==> src/rtl/rf_pkg.sv <==
// Shared definitions for the register-file dump reader: default geometry and FSM encoding.
package rf_pkg;

  localparam int N     = 32;
  localparam int R     = 32;
  localparam int ASIZE = $clog2(R);

  typedef enum logic [2:0] {
    IDLE,
    ADDR,
    WAIT,
    SEND,
    CSUM,
    DONE
  } state_t;

endpackage

==> src/rtl/rfdump_xor_acc.sv <==
// N-bit XOR accumulator with synchronous clear and enable; feeds the optional checksum beat.
module rfdump_xor_acc #(
  parameter int N = 32
) (
  input  logic         clk,
  input  logic         rst,
  input  logic         clr,
  input  logic         en,
  input  logic [N-1:0] d,
  output logic [N-1:0] q
);

  always_ff @(posedge clk) begin
    if (rst || clr) q <= '0;
    else if (en)    q <= q ^ d;
  end

endmodule

==> src/rtl/regfile_dump_reader.sv <==
// Walks a register index range through the register file's registered read port and streams
// (index, data) beats on valid/ready. Define RFDUMP_CHECKSUM_EN to append an XOR checksum beat.
module regfile_dump_reader #(
  parameter int N     = rf_pkg::N,
  parameter int R     = rf_pkg::R,
  parameter int ASIZE = $clog2(R)
) (
  input  logic             clk,
  input  logic             rst,
  input  logic             start,
  input  logic [ASIZE-1:0] first_id,
  input  logic [ASIZE-1:0] last_id,
  output logic [ASIZE-1:0] rd_id,
  input  logic [N-1:0]     rd_data,
  output logic             out_valid,
  input  logic             out_ready,
  output logic [ASIZE-1:0] out_id,
  output logic [N-1:0]     out_data,
  output logic             out_last,
  output logic             busy,
  output logic             done
);

  import rf_pkg::*;

  state_t           state, state_nxt;
  logic [ASIZE-1:0] idx, last_q, idx_inc;
  logic             hs, at_last;

  assign hs      = out_valid && out_ready;
  assign at_last = (idx == last_q);
  assign idx_inc = (idx == ASIZE'(R - 1)) ? '0 : idx + 1'b1;

  // The index register doubles as the read address, so it naturally holds outside ADDR.
  assign rd_id = idx;

`ifdef RFDUMP_CHECKSUM_EN
  localparam state_t AFTER_LAST = CSUM;
  logic [N-1:0] acc_q;

  rfdump_xor_acc #(.N(N)) u_acc (
    .clk (clk),
    .rst (rst),
    .clr (state == IDLE && start),
    .en  (state == WAIT),
    .d   (rd_data),
    .q   (acc_q)
  );
`else
  localparam state_t AFTER_LAST = DONE;
`endif

  // NOTE: sequential state uses non-blocking assignments so every flop samples pre-edge values.
  always_ff @(posedge clk) begin
    if (rst) state <= IDLE;
    else     state <= state_nxt;
  end

  always_comb begin
    // NOTE: default first so no path through the case leaves state_nxt unassigned (no latch).
    state_nxt = state;
    case (state)
      IDLE:    if (start) state_nxt = ADDR;
      ADDR:    state_nxt = WAIT;
      WAIT:    state_nxt = SEND;
      SEND:    if (hs) state_nxt = at_last ? AFTER_LAST : ADDR;
      CSUM:    if (hs) state_nxt = DONE;
      DONE:    state_nxt = IDLE;
      default: state_nxt = IDLE;
    endcase
  end

  always_comb begin
    out_valid = (state == SEND) || (state == CSUM);
    busy      = (state == ADDR) || (state == WAIT) || (state == SEND) || (state == CSUM);
    done      = (state == DONE);
`ifdef RFDUMP_CHECKSUM_EN
    out_last  = (state == CSUM);
`else
    out_last  = (state == SEND) && at_last;
`endif
  end

  // Beat payload is captured once in WAIT and held through backpressure.
  always_ff @(posedge clk) begin
    if (rst) begin
      idx      <= '0;
      last_q   <= '0;
      out_id   <= '0;
      out_data <= '0;
    end else begin
      case (state)
        IDLE: if (start) begin
          idx    <= first_id;
          last_q <= last_id;
        end
        WAIT: begin
          out_id   <= idx;
          out_data <= rd_data;
        end
        SEND: if (hs) begin
          if (!at_last) idx <= idx_inc;
`ifdef RFDUMP_CHECKSUM_EN
          else begin
            out_id   <= '0;
            out_data <= acc_q;
          end
`endif
        end
        default: ;
      endcase
    end
  end

endmodule

==> config.mk <==
export PLATFORM = ihp-sg13g2
export DESIGN_NAME = regfile_dump_reader
export DESIGN_NICKNAME = d
export VERILOG_FILES = /design/src/rtl/rf_pkg.sv /design/src/rtl/rfdump_xor_acc.sv /design/src/rtl/regfile_dump_reader.sv
export SDC_FILE = /design/constraint.sdc
export NUM_CORES = 1
export LEC_CHECK = 0
export BUFFER_PORTS_ARGS = -buffer_cell sg13g2_buf_2
export CAP_MARGIN = 20
export CORE_ASPECT_RATIO = 1.5
export CORE_MARGIN = 30
export CORE_UTILIZATION = 40
export CTS_BUF_LIST = sg13g2_buf_8
export CTS_CLUSTER_SIZE = 7
export DETAILED_ROUTE_END_ITERATION = 16
export PLACE_DENSITY = 0.68
export SLEW_MARGIN = 10
export SYNTH_ARGS = -nofsm -noshare
export SYNTH_HDL_FRONTEND = slang
export SYNTH_SLANG_ARGS = --single-unit
==> constraint.sdc <==
create_clock -name clk -period 1.1 [get_ports clk]
set_input_delay 0.11 -clock clk [delete_from_list [all_inputs] [get_ports clk]]
set_output_delay 0.11 -clock clk [all_outputs]
set_load 0.05 [all_outputs]
==> impl.org, run 1 <==
** Die
- In this run the count of I/O pins placed on the die edge is 92.
- Inserted tap cell count :: 0
- Once the floorplan was initialized, standard cells occupied 41.1% of the core.
- The floorplan step defined a die boundary enclosing 0.0271 mm².
- Measured along the x axis, the die boundary spans 145 µm.
- The floorplan has 33 rows.
- The region available for standard cell placement spans 0.0105 mm².
- Vertical die dimension :: 187 µm

** Critical path
- Slowest-stage cell, CP :: dfrbpq_2
- Startpoint of the worst register-to-register path :: rd_id[3]
- Setup Crit Path Kind :: flip-flop to output pin
- Crit path DAT :: 970 ps
- Worst Setup SP :: rd_id[3]
- The critical path goes through xor2_1 -> nor4_2 -> buf_1 -> and2_2 -> buf_8.
- Req. time, crit path :: 990 ps
- STA classifies the critical path endpoint as an output pin.
- STA classifies the critical path startpoint as a flip-flop.
- Stage delay of the slowest cell on the critical path :: 190 ps
- Highest net fanout along the worst path :: 2

** STA
- Setup repair after global routing could not meet its margin everywhere.
- The clock arrives with 3.30 ps of skew.
- Final Slew Violations :: 0
- In this run the tightest slew margin relative to its limit is 91.7%.
- Final Hold Violating Endpoints :: 0
- Transition time at the pin with the least slew margin :: 207 ps
- Of the available clock period, the critical path in the final layout requires 98.4%.
- Across all hold checks on the routed design, the worst slack comes to 91.8 ps.
- Setup violations remaining at the end of the flow were counted as 0.
- Post-route minimum period :: 1080 ps
- Worst setup slack after layout :: 17.6 ps
- Static timing analysis puts the maximum clock frequency at 924 MHz.
- The number of max-fanout violations in the final report came to 0.

** Final layout
- After routing the design area is 0.00595 mm².
- Fill cells in the final layout number 618.
- Layout cell share with drive strength beyond 1 :: 30.6%
- The area growth from synthesis to layout is 38.2%.
- The final layout contains 476 nets.
- Number of antenna diodes :: 0
- Registers take 0.00247 mm².
- The multi-input combinational cells in the finished layout cover a total of 0.00166 mm².
- Non-filler instance count after layout :: 435

** Global routing
- Metal4 demand-to-capacity share in global routing :: 0%
- In the global route stage, Metal3 resource usage came out at 7.50%.
- The number of antenna violations at the first check in global routing came to 0.
- The via count of the first global-routing pass is 2130.
- In the global route stage, Metal2 resource usage came out at 14.2%.
- Gr busiest metal :: Metal2
- Global routing finished with a remaining overflow of 0.
- Overall track demand over capacity in global routing :: 5.20%
- Maximum number of pins on one net before global-route repair :: 9
- The first global-routing pass estimated 15.1 mm of wire.

** Clocking
- After clock tree synthesis, the clock-pin slew on the worst setup and hold paths is 30 ps.
- The H-tree generated during clock tree synthesis spans 3 levels.
- Source-to-sink clock delay at the later pin of the worst-skew pair :: 180 ps
- Hold_buf cts :: 0
- In this run, CTS created clock tree buffers numbering 9.
- Counting along the longest clock path gives a buffer depth of 2.
- The tree is rooted in a buf_8.
- TritonCTS built the clock tree.
- CTS saw 50 sinks.

** Power
- Share of power burned in combinational logic :: 14.6%
- The worst-case IR drop observed on VDD is 0.00915 V.
- Net switching power :: 0.898 mW
- Power spread over the standard cell area amounts to 734 mW/mm².
- Sequential fraction of design power :: 60.6%
- Power comes to 4.37 mW.
- Internal power comes to 3.47 mW.
- Summed over all cells, the static leakage comes to 308 nW.
- The clock network burns 24.8% of the power.
- Switching part of the total :: 20.6%

** Drt
- After detailed routing, the average wire length per cell comes to 24.3 µm.
- Dividing the detail-routed via count by the number of cells gives 4.95.
- Via count :: 2153
- Number of violations reported at the end of detailed-routing iteration 0 :: 84
- Total Wirelength :: 10.6 mm
- In this run the remaining antenna-violating nets after routing total 0.
- For this run, design rule violations remaining after detail routing come to 0.
- TritonRoute pass-1 iters :: 4

** Synthesis
- The synthesized netlist contains 29 unique library cells.
- Mean post-synth cell area :: 16.6 µm²
- Flop and latch count out of synthesis :: 50
- Gate count of the mapped netlist :: 259
- Post-Syn Area :: 0.00431 mm²
- Yosys warns :: 1
- Sequential cell area fraction in the yosys report :: 56.9%

** Placement
- At the placement stage, the worst setup path has a slack of -28.0 ps.
- Placer Congestion :: 0.550
- Input and output buffers added on the ports amount to 91.
- Post-placement cell area :: 0.00561 mm²
- Counting tap cells, the placed design contains a total of 415 instances.
- HPWL reported at the end of detailed placement :: 8.73 mm

** Run status
- The run finished with clean final reports.

** Worst hold path
- The worst hold path belongs to the class input port to flip-flop.
- The startpoint identified for the worst hold timing path is rst.

** Run
- Across the run, the number of max-cap violations was 0.
==> flip-flops by register name (all words and copies together) (netlist names) <==
signal    flops
last_q        5
state         3
out_id        5
out_data     32
rd_id         5
==> through the flow <==
stage	setup TNS [ps]	utilization, %
final	0	56.8
after global routing	-181	56.8
after CTS	0	56.3
after detailed placement	-28.0	53.6
after global placement	0	53.6
after floorplan	-1.42	-
==> layer usage <==
layer / routed length (µm) / up-vias
Metal4: 120 / 0
Metal1: - / 1183
Metal5: 0 / -
Metal2: 6160 / 945
Metal3: 4280 / 25
==> power groups by stage <==
stage	logic (mW)	clock network (mW)	registers [mW]
after floorplan	0.262	0	2.80
after global placement	0.621	0	2.66
after detailed placement	0.626	0	2.66
after CTS	0.632	1.12	2.64
after global routing	0.690	1.19	2.65
final	0.637	1.08	2.65
==> kinds of logic (layout without fill, tap and decap cells) <==
family,after synthesis,after routing,synth area share (%)
xor gates and xnor gates,6,6,2.02
DFF,50,50,56.9
other,1,50,0.169
AOI/OAI and AO/OA,55,55,12.3
muxes,6,6,2.53
and+or+nand+nor,115,115,21.4
buffers and inverters,26,153,4.72
==> Yosys cell counts, drive strengths merged <==
cell    number  share of area (%)
mux2         6                2.5
nand4        1               0.25
nand3        6                1.3
xnor2        1               0.34
and2         3               0.63
a21oi       46                9.8
dfrbpq      50                 57
a221oi       1               0.34
nand2       79                 13
tiehi        1               0.17
a22oi        2               0.50
xor2         5                1.7
and3         1               0.29
nand3b       1               0.29
o21ai        2               0.42
nor2         6                1.2
a21o         4                1.2
nor2b        5                1.1
nor4         1               0.51
nand2b       7                1.5
inv          7               0.88
nor3         5                1.1
buf         19                3.8
==> worst max-delay path, delay by kind of cell, from the launching register on <==
kind	cells	cell delay, ps
xor gates and xnor gates	1	110
buffers and inverters	2	190
DFF	1	190
and+or+nand+nor	2	300
==> final timing paths <==
path,slack (ps),end,cells past startpoint
setup / recovery,20,out_last,5
hold / removal,90,rd_id[4],2
setup reg to reg,20,rd_id[2],6
hold reg to reg,290,out_data[30],2
==> layout by cell type (no fill, tap or decap) <==
master / synthesis / final
buf_2: 2 / 101
nand2_1: 78 / 78
tiehi: 1 / 50
a21oi_1: 45 / 42
dfrbpq_1: 50 / 39
buf_1: 15 / 26
inv_1: 7 / 14
buf_8: 1 / 11
dfrbpq_2: 0 / 11
nand2b_1: 7 / 7
nand3_1: 6 / 6
mux2_1: 6 / 6
xor2_1: 5 / 5
nor3_1: 5 / 5
nor2b_1: 5 / 5
nor2_1: 4 / 4
a21o_1: 4 / 4
a21oi_2: 1 / 4
nor2_2: 2 / 2
a22oi_1: 2 / 2
and2_1: 3 / 2
o21ai_1: 2 / 2
nand3b_1: 1 / 1
nor4_2: 1 / 1
and2_2: 0 / 1
xnor2_1: 1 / 1
and3_1: 1 / 1
nand2_2: 1 / 1
a221oi_1: 1 / 1
nand4_1: 1 / 1
buf_4: 1 / 1
==> repair_timing <==
action	4_1_cts	5_1_grt
resized for setup	5	14
gates cloned	0	0
pin swaps	2	9
setup endpoints to repair	2	45
setup buffers	3	1
==> cell type report <==
| cell class | count | share of cell area (%) |
|---|---|---|
| sequential | 50 | 41.5 |
| inverter | 7 | 0.640 |
| multi-input combinational | 182 | 28.0 |
| clock buffer | 9 | 3.57 |
| tie | 50 | 6.10 |
| timing repair buffer | 130 | 19.6 |
| clock inverter | 7 | 0.640 |
(Power assumes the default switching activity.)
==> run 2, diff against run 1 <==
--- a/config.mk
+++ b/config.mk
@@ -14,6 +14,7 @@
 export CTS_CLUSTER_SIZE = 7
 export DETAILED_ROUTE_END_ITERATION = 16
 export PLACE_DENSITY = 0.68
+export SETUP_SLACK_MARGIN = 0.4
 export SLEW_MARGIN = 10
 export SYNTH_ARGS = -nofsm -noshare
 export SYNTH_HDL_FRONTEND = slang
==> impl.org, run 2 (synthesis gave the netlist of run 1 again) <==
** Run status
- Run status :: finished with violations
- The checks that failed: setup timing.

** STA
- Final Slew Violations :: 0
- At the pin with the least slew margin, the transition time is 252 ps.
- Post-route minimum period :: 1150 ps
- Final Hold Violating Endpoints :: 0
- RSZ-0062 raised after global routing :: true
- Max Fclk :: 867 MHz
- Setup violations remaining at the end of the flow were counted as 4.
- Max_slew headroom :: 90.0%
- Max-fanout violation count :: 0
- After layout, the worst path uses 105% of the clock period.
- Worst hold margin :: 105 ps
- Clock skew :: 2.78 ps
- Across all setup checks in the final design, the least slack found is -53.2 ps.

** Global routing
- Vias in the first global route :: 2378
- The number of antenna violations at the first check in global routing came to 0.
- Wire length of the first global-routing pass :: 17.2 mm
- For this run the aggregate overflow at the end of global routing stands at 0.
- Entering global routing, the biggest net connects 9 pins.
- Overall track demand over capacity in global routing :: 5.87%

** Drt
- DRC violation count after routing :: 0
- Total Wirelength :: 12.2 mm
- Once detail routing completed, the nets flagged for antenna violations numbered 0.
- Number of violations reported at the end of detailed-routing iteration 0 :: 83
- In the routed layout, each cell is associated on average with a via count of 5.10.
- The detailed router placed 2310 vias in this run.
- After detailed routing, the average wire length per cell comes to 26.9 µm.
- TritonRoute pass-1 iters :: 4

** Power
- VDD sags by at most 0.00644 V.
- Pwr dens :: 646 mW/mm²
- Static leakage power :: 262 nW

** Final layout
- Number of antenna diodes :: 0
- Register with the most flip-flops :: out_data
- After the last flow step, the layout net total stands at 495.
- Number of flip-flops under the largest register name :: 32
- In the layout the commonest cells are 94 x buf_2, 73 x nand2_2, 50 x tiehi.
- Fill cells in the final layout number 478.
- From synthesis to final layout, the design area changed by 72.3%.
- Most common cell after layout, fill and taps aside :: buf_2
- Of the cells placed in the final design, the portion with a size suffix greater than 1 is 60.7%.
- The finished cells cover 0.00742 mm².

** Run
- Max-cap viol count :: 0

** Die
- For this design the top-level I/O count stands at 92.
- Area of the core :: 0.0105 mm²
- Row generation in the floorplan step produced 33 rows.
- Die width :: 145 µm
- Inserted tap cell count :: 0
- Die Outline Area :: 0.0271 mm²
- Vertical die dimension :: 187 µm
- Once the floorplan was initialized, standard cells occupied 41.1% of the core.

** Placement
- HPWL reported at the end of detailed placement :: 8.87 mm
- In this run the cell area measured after placement is 0.00578 mm².
- Port Buffers :: 91
- Placer Congestion :: 0.545

** Clocking
- The clock drives 50 sinks.
- Inserted Clock Buffers :: 9
- After clock tree synthesis, the flow added hold-fix buffers numbering 0.
- CTS HTree Levels :: 3
- In this run the clock root is driven by a buf_8.
- TritonCTS built the clock tree.
- The clock passes through at most 2 buffers.
- Source-to-sink clock delay at the later pin of the worst-skew pair :: 180 ps
- After clock tree synthesis, the clock-pin slew on the worst setup and hold paths is 30 ps.

** Critical path
- Cells traversed along the worst timing path :: xor2_1 -> nor2_2 -> a221oi_1 -> buf_2 -> buf_1 -> mux2_1 -> a21oi_2
- On the critical path the largest part of the delay comes from buffers and inverters.
- Critical path launch point type :: flip-flop
- Type of element capturing the critical path :: flip-flop
- The setup path with the least slack is of type flip-flop to flip-flop.
- The startpoint identified for the worst register-to-register timing path is last_q[1].
- At the worst endpoint, the required time is 1150 ps.
- Slowest-stage cell, CP :: dfrbpq_1
- Stage delay of the slowest cell on the critical path :: 200 ps
- Number of buffer and inverter instances along the worst setup path :: 2
- Crit path DAT :: 1200 ps
- Of all nets on the critical path, the largest fanout is 5.
- Tracing the worst setup path back leads to its startpoint at last_q[1].

** Worst hold path
- Beginning of the worst hold path :: rd_data[5]
- The worst hold path belongs to the class input port to flip-flop.
## run 2: worst min-delay path, cell delays in order
cell	delay (ps)
buf_2	60
nand2_2	30
a21oi_1	40
## run 2: stage by stage
| stage | utilization [%] | cells | setup slack [ps] | TNS [ps] | total power, mW |
|---|---|---|---|---|---|
| 2_1_floorplan | - | 308 | -1.38 | -1.38 | 3.15 |
| 3_3_place_gp | 55.2 | 416 | -25.7 | -47.1 | 3.32 |
| 3_5_place_dp | 55.2 | 416 | -39.2 | -68.2 | 3.32 |
| 4_1_cts | 63.5 | 445 | 13.6 | 0 | 4.59 |
| 5_1_grt | 70.8 | 453 | -87.9 | -373 | 4.96 |
| 6_report | 70.8 | 453 | -53.2 | -92.6 | 4.79 |
## run 2: area by class of cell
type	count	area, µm²	area share (%)
clock buffer	9	212	2.86
clock inverter	6	32.7	0.440
inverter	7	45.4	0.612
multi-input combinational	182	2150	29.0
sequential	50	2470	33.2
tie	50	363	4.89
timing repair buffer	149	2150	28.9
## run 2: final timing paths
path | depth (start not counted) | end | slack (ps)
min | 3 | out_data[5] | 100
max | 7 | rd_id[0] | -50
min reg2reg | 2 | out_data[1] | 290
max reg2reg | 7 | rd_id[0] | -50
## run 2: layer usage
layer | up-vias | wire length, µm | track usage [%]
Metal4 | 0 | 81 | 0
Metal3 | 26 | 4790 | 8.31
Metal5 | - | 0 | 0
Metal1 | 1232 | - | -
Metal2 | 1052 | 7310 | 16.2
## run 2: repair_timing
item	CTS	global route
gates resized for setup	76	106
pin swaps	10	43
setup buffers	14	8
hold endpoints to repair	0	0
endpoints found under the setup margin	59	58
## run 2: report_power, final
part	internal (mW)	total, mW	switching, mW
combinational	0.529	1.05	0.518
sequential	2.61	2.65	0.0473
clock	0.619	1.09	0.471
==> run 3, diff against run 2 <==
--- a/config.mk
+++ b/config.mk
@@ -7,13 +7,15 @@
 export LEC_CHECK = 0
 export BUFFER_PORTS_ARGS = -buffer_cell sg13g2_buf_2
 export CAP_MARGIN = 20
+export CELL_PAD_IN_SITES_DETAIL_PLACEMENT = 0
+export CELL_PAD_IN_SITES_GLOBAL_PLACEMENT = 1
 export CORE_ASPECT_RATIO = 1.5
 export CORE_MARGIN = 30
-export CORE_UTILIZATION = 40
+export CORE_UTILIZATION = 36
 export CTS_BUF_LIST = sg13g2_buf_8
 export CTS_CLUSTER_SIZE = 7
 export DETAILED_ROUTE_END_ITERATION = 16
-export PLACE_DENSITY = 0.68
+export PLACE_DENSITY = 0.78
 export SETUP_SLACK_MARGIN = 0.4
 export SLEW_MARGIN = 10
 export SYNTH_ARGS = -nofsm -noshare
==> constraint.sdc (replaced) <==
create_clock -name clk -period 1 [get_ports clk]
set_input_delay 0.1 -clock clk [delete_from_list [all_inputs] [get_ports clk]]
set_output_delay 0.1 -clock clk [all_outputs]
set_load 0.05 [all_outputs]
==> impl.org, run 3 (synthesis gave the netlist of run 1 again) <==
** Run status
- The flow ran to the end, but the final reports show violations.
- The checks that failed: setup timing.

** Placement
- Port Buffers :: 91
- Routability-driven placement finished with a final weighted congestion of 0.543.
- Detailed placement ended at an HPWL of 8.84 mm.

** Critical path
- Crit path DAT :: 1220 ps
- The critical path in this run is classified as flip-flop to flip-flop.
- The worst setup path is launched from a flip-flop.
- Data on the critical path is required at its endpoint by 1050 ps.
- Highest net fanout along the worst path :: 8
- The worst setup path is captured at a flip-flop.

** Clocking
- Counting along the longest clock path gives a buffer depth of 2.
- CTS clk-pin slew, worst paths :: 30 ps
- Clock tree synthesis inserted a total of 9 buffers.
- Clock tree synthesis selected as its root buffer the cell buf_8.
- TritonCTS built the clock tree.
- The later pin in the worst-skew pair is clocked with a latency of 170 ps.
- The tree built by TritonCTS fans out to 50 sinks.
- CTS HTree Levels :: 3

** Power
- Pwr dens :: 661 mW/mm²
- Sequential cells burn 53.7% of the power.
- Net switching power :: 1.17 mW
- Across the VDD grid, the largest voltage drop is 0.0142 V.
- Internal power consumption :: 4.33 mW
- Net switching is 21.2% of the power.
- Share of power burned in combinational logic :: 24.4%
- Static leakage power :: 318 nW
- The clock network is responsible for 21.8% of the overall power.

** Global routing
- The via count of the first global-routing pass was 2483.
- Entering global routing, the biggest net connects 9 pins.
- In the global route stage, overall resource usage came out at 5.71%.
- Initial antenna violation count :: 0
- The total overflow left after global routing is 0.
- The first global-routing pass estimated 17.8 mm of wire.

** Die
- Die Outline Area :: 0.0290 mm²
- The floorplan has 35 rows.
- After floorplanning, the core was sized to cover 0.0117 mm².
- For this floorplan the total number of well-tap instances is 0.
- I/O pins :: 92
- The die is 149 µm wide.
- For this configuration, the core starts out at a cell density of 36.6%.
- Vertical die dimension :: 194 µm

** Final layout
- Layout cell share with drive strength beyond 1 :: 62.2%
- Number of flip-flops under the largest register name :: 32
- The number of antenna diodes in the final layout is 0.
- Relative to the synthesized area, the layout overhead comes to 93.0%.
- Number of fill cells :: 513
- Post-layout nets :: 517
- Fraction of the core area covered by cells at the end of the flow :: 70.7%
- out_data holds more flip-flops than any other register.
- The library cell used most frequently in the layout, excluding fill and tap cells, is buf_8.
- The library cells used most frequently in the layout, excluding fill and tap cells, are 67 x buf_8, 55 x nand2_2, 54 x buf_2.

** STA
- Max Fclk :: 851 MHz
- Post-route minimum period :: 1180 ps
- Final Slew Violations :: 0
- Tcrit/Tclk final :: 118%
- Clock skew :: 2.60 ps
- RSZ-0062 raised after global routing :: true
- After routing, the total negative slack on setup checks comes to -1100 ps.
- Max_slew headroom :: 91.0%
- Worst setup slack after layout :: -175 ps
- The number of max-fanout violations in the final report was 0.
- The number of hold-slack violations in the final timing report was 0.
- Setup violations remaining at the end of the flow were counted as 27.
- Transition time at the pin with the least slew margin :: 225 ps

** Drt
- DRC violation count after routing :: 0
- The detail route stage leaves a number of antenna-violating nets equal to 0.
- Dividing the detail-routed wire length by the instance count gives 27.0 µm.
- Via/cell ratio :: 5.09
- Via count :: 2421
- Total Wirelength :: 12.8 mm
- The first TritonRoute pass finished after 4 iterations.
- For this block, the initial DRC count from the detailed router was 94.

** Worst hold path
- Hold crit path type :: input port to flip-flop

** Run
- Max-cap viol count :: 0
## run 3: cell types whose count changed in the layout (fill, tap and decap cells not counted), moves of 6 or more
cell / before / now
buf_1: 17 / 36
dfrbpq_1: 41 / 4
buf_2: 94 / 54
buf_8: 33 / 67
nand2_1: 6 / 24
buf_16: 13 / 19
nand2_2: 73 / 55
dfrbpq_2: 9 / 46
## run 3: what timing repair did
| action | in CTS | in global routing |
|---|---|---|
| resized for setup | 200 | 75 |
| endpoints found under the setup margin | 96 | 89 |
| hold buffers | 0 | 0 |
| setup buffers | 16 | 11 |
| pin swaps | 21 | 7 |
## run 3: final timing paths
kind	slack, ps	depth (start not counted)	startpoint	end
max	-180	6	last_q[0]	rd_id[0]
min	100	3	rd_data[21]	out_data[21]
max reg2reg	-180	6	last_q[0]	rd_id[0]
min reg2reg	310	2	out_id[1]	out_id[1]
## run 3: cell type report
cell class                      instances  area, µm²  share of cell area (%)
Timing Repair Buffer                  171       3040                    36.6
Tie cell                               50        363                    4.37
Clock buffer                            9        212                    2.55
Sequential cell                        50       2530                    30.5
Multi-Input combinational cell        182       2080                    25.0
Clock inverter                          7       38.1                   0.459
Inverter                                7       45.4                   0.546
## run 3: through the flow
| stage | power [mW] | instances | hold slack (ps) | area (µm²) | setup slack, ps |
|---|---|---|---|---|---|
| floorplan | 3.47 | 308 | 203 | 5020 | -101 |
| global placement | 3.69 | 433 | 271 | 5970 | -47.6 |
| detailed placement | 3.70 | 433 | 273 | 5970 | -67.9 |
| CTS | 5.35 | 465 | 81.4 | 7810 | -78.5 |
| global route | 5.68 | 476 | 80.4 | 8310 | -253 |
| finish | 5.49 | 476 | 95.8 | 8310 | -175 |
## run 3: power by group through the flow
| stage | clock [mW] | sequential, mW | combinational (mW) |
|---|---|---|---|
| after detailed placement | 0 | 2.93 | 0.769 |
| final | 1.20 | 2.95 | 1.34 |
| after CTS | 1.24 | 2.93 | 1.19 |
| after global routing | 1.31 | 2.96 | 1.41 |
| after global placement | 0 | 2.93 | 0.764 |
| after floorplan | 0 | 3.09 | 0.382 |
## run 3: routing by layer
metal | vias up | track usage (%) | routed length [µm]
Metal4 | 0 | 0 | 160
Metal3 | 42 | 7.93 | 4820
Metal1 | 1274 | - | -
Metal5 | - | 0 | 0
Metal2 | 1105 | 15.8 | 7870
## run 3: critical path: stages (launching register included)
cell      delay [ps]
dfrbpq_1         200
xor2_1           150
nor4_2            70
a221oi_1         190
buf_4            180
mux2_1           180
a21oi_2           70
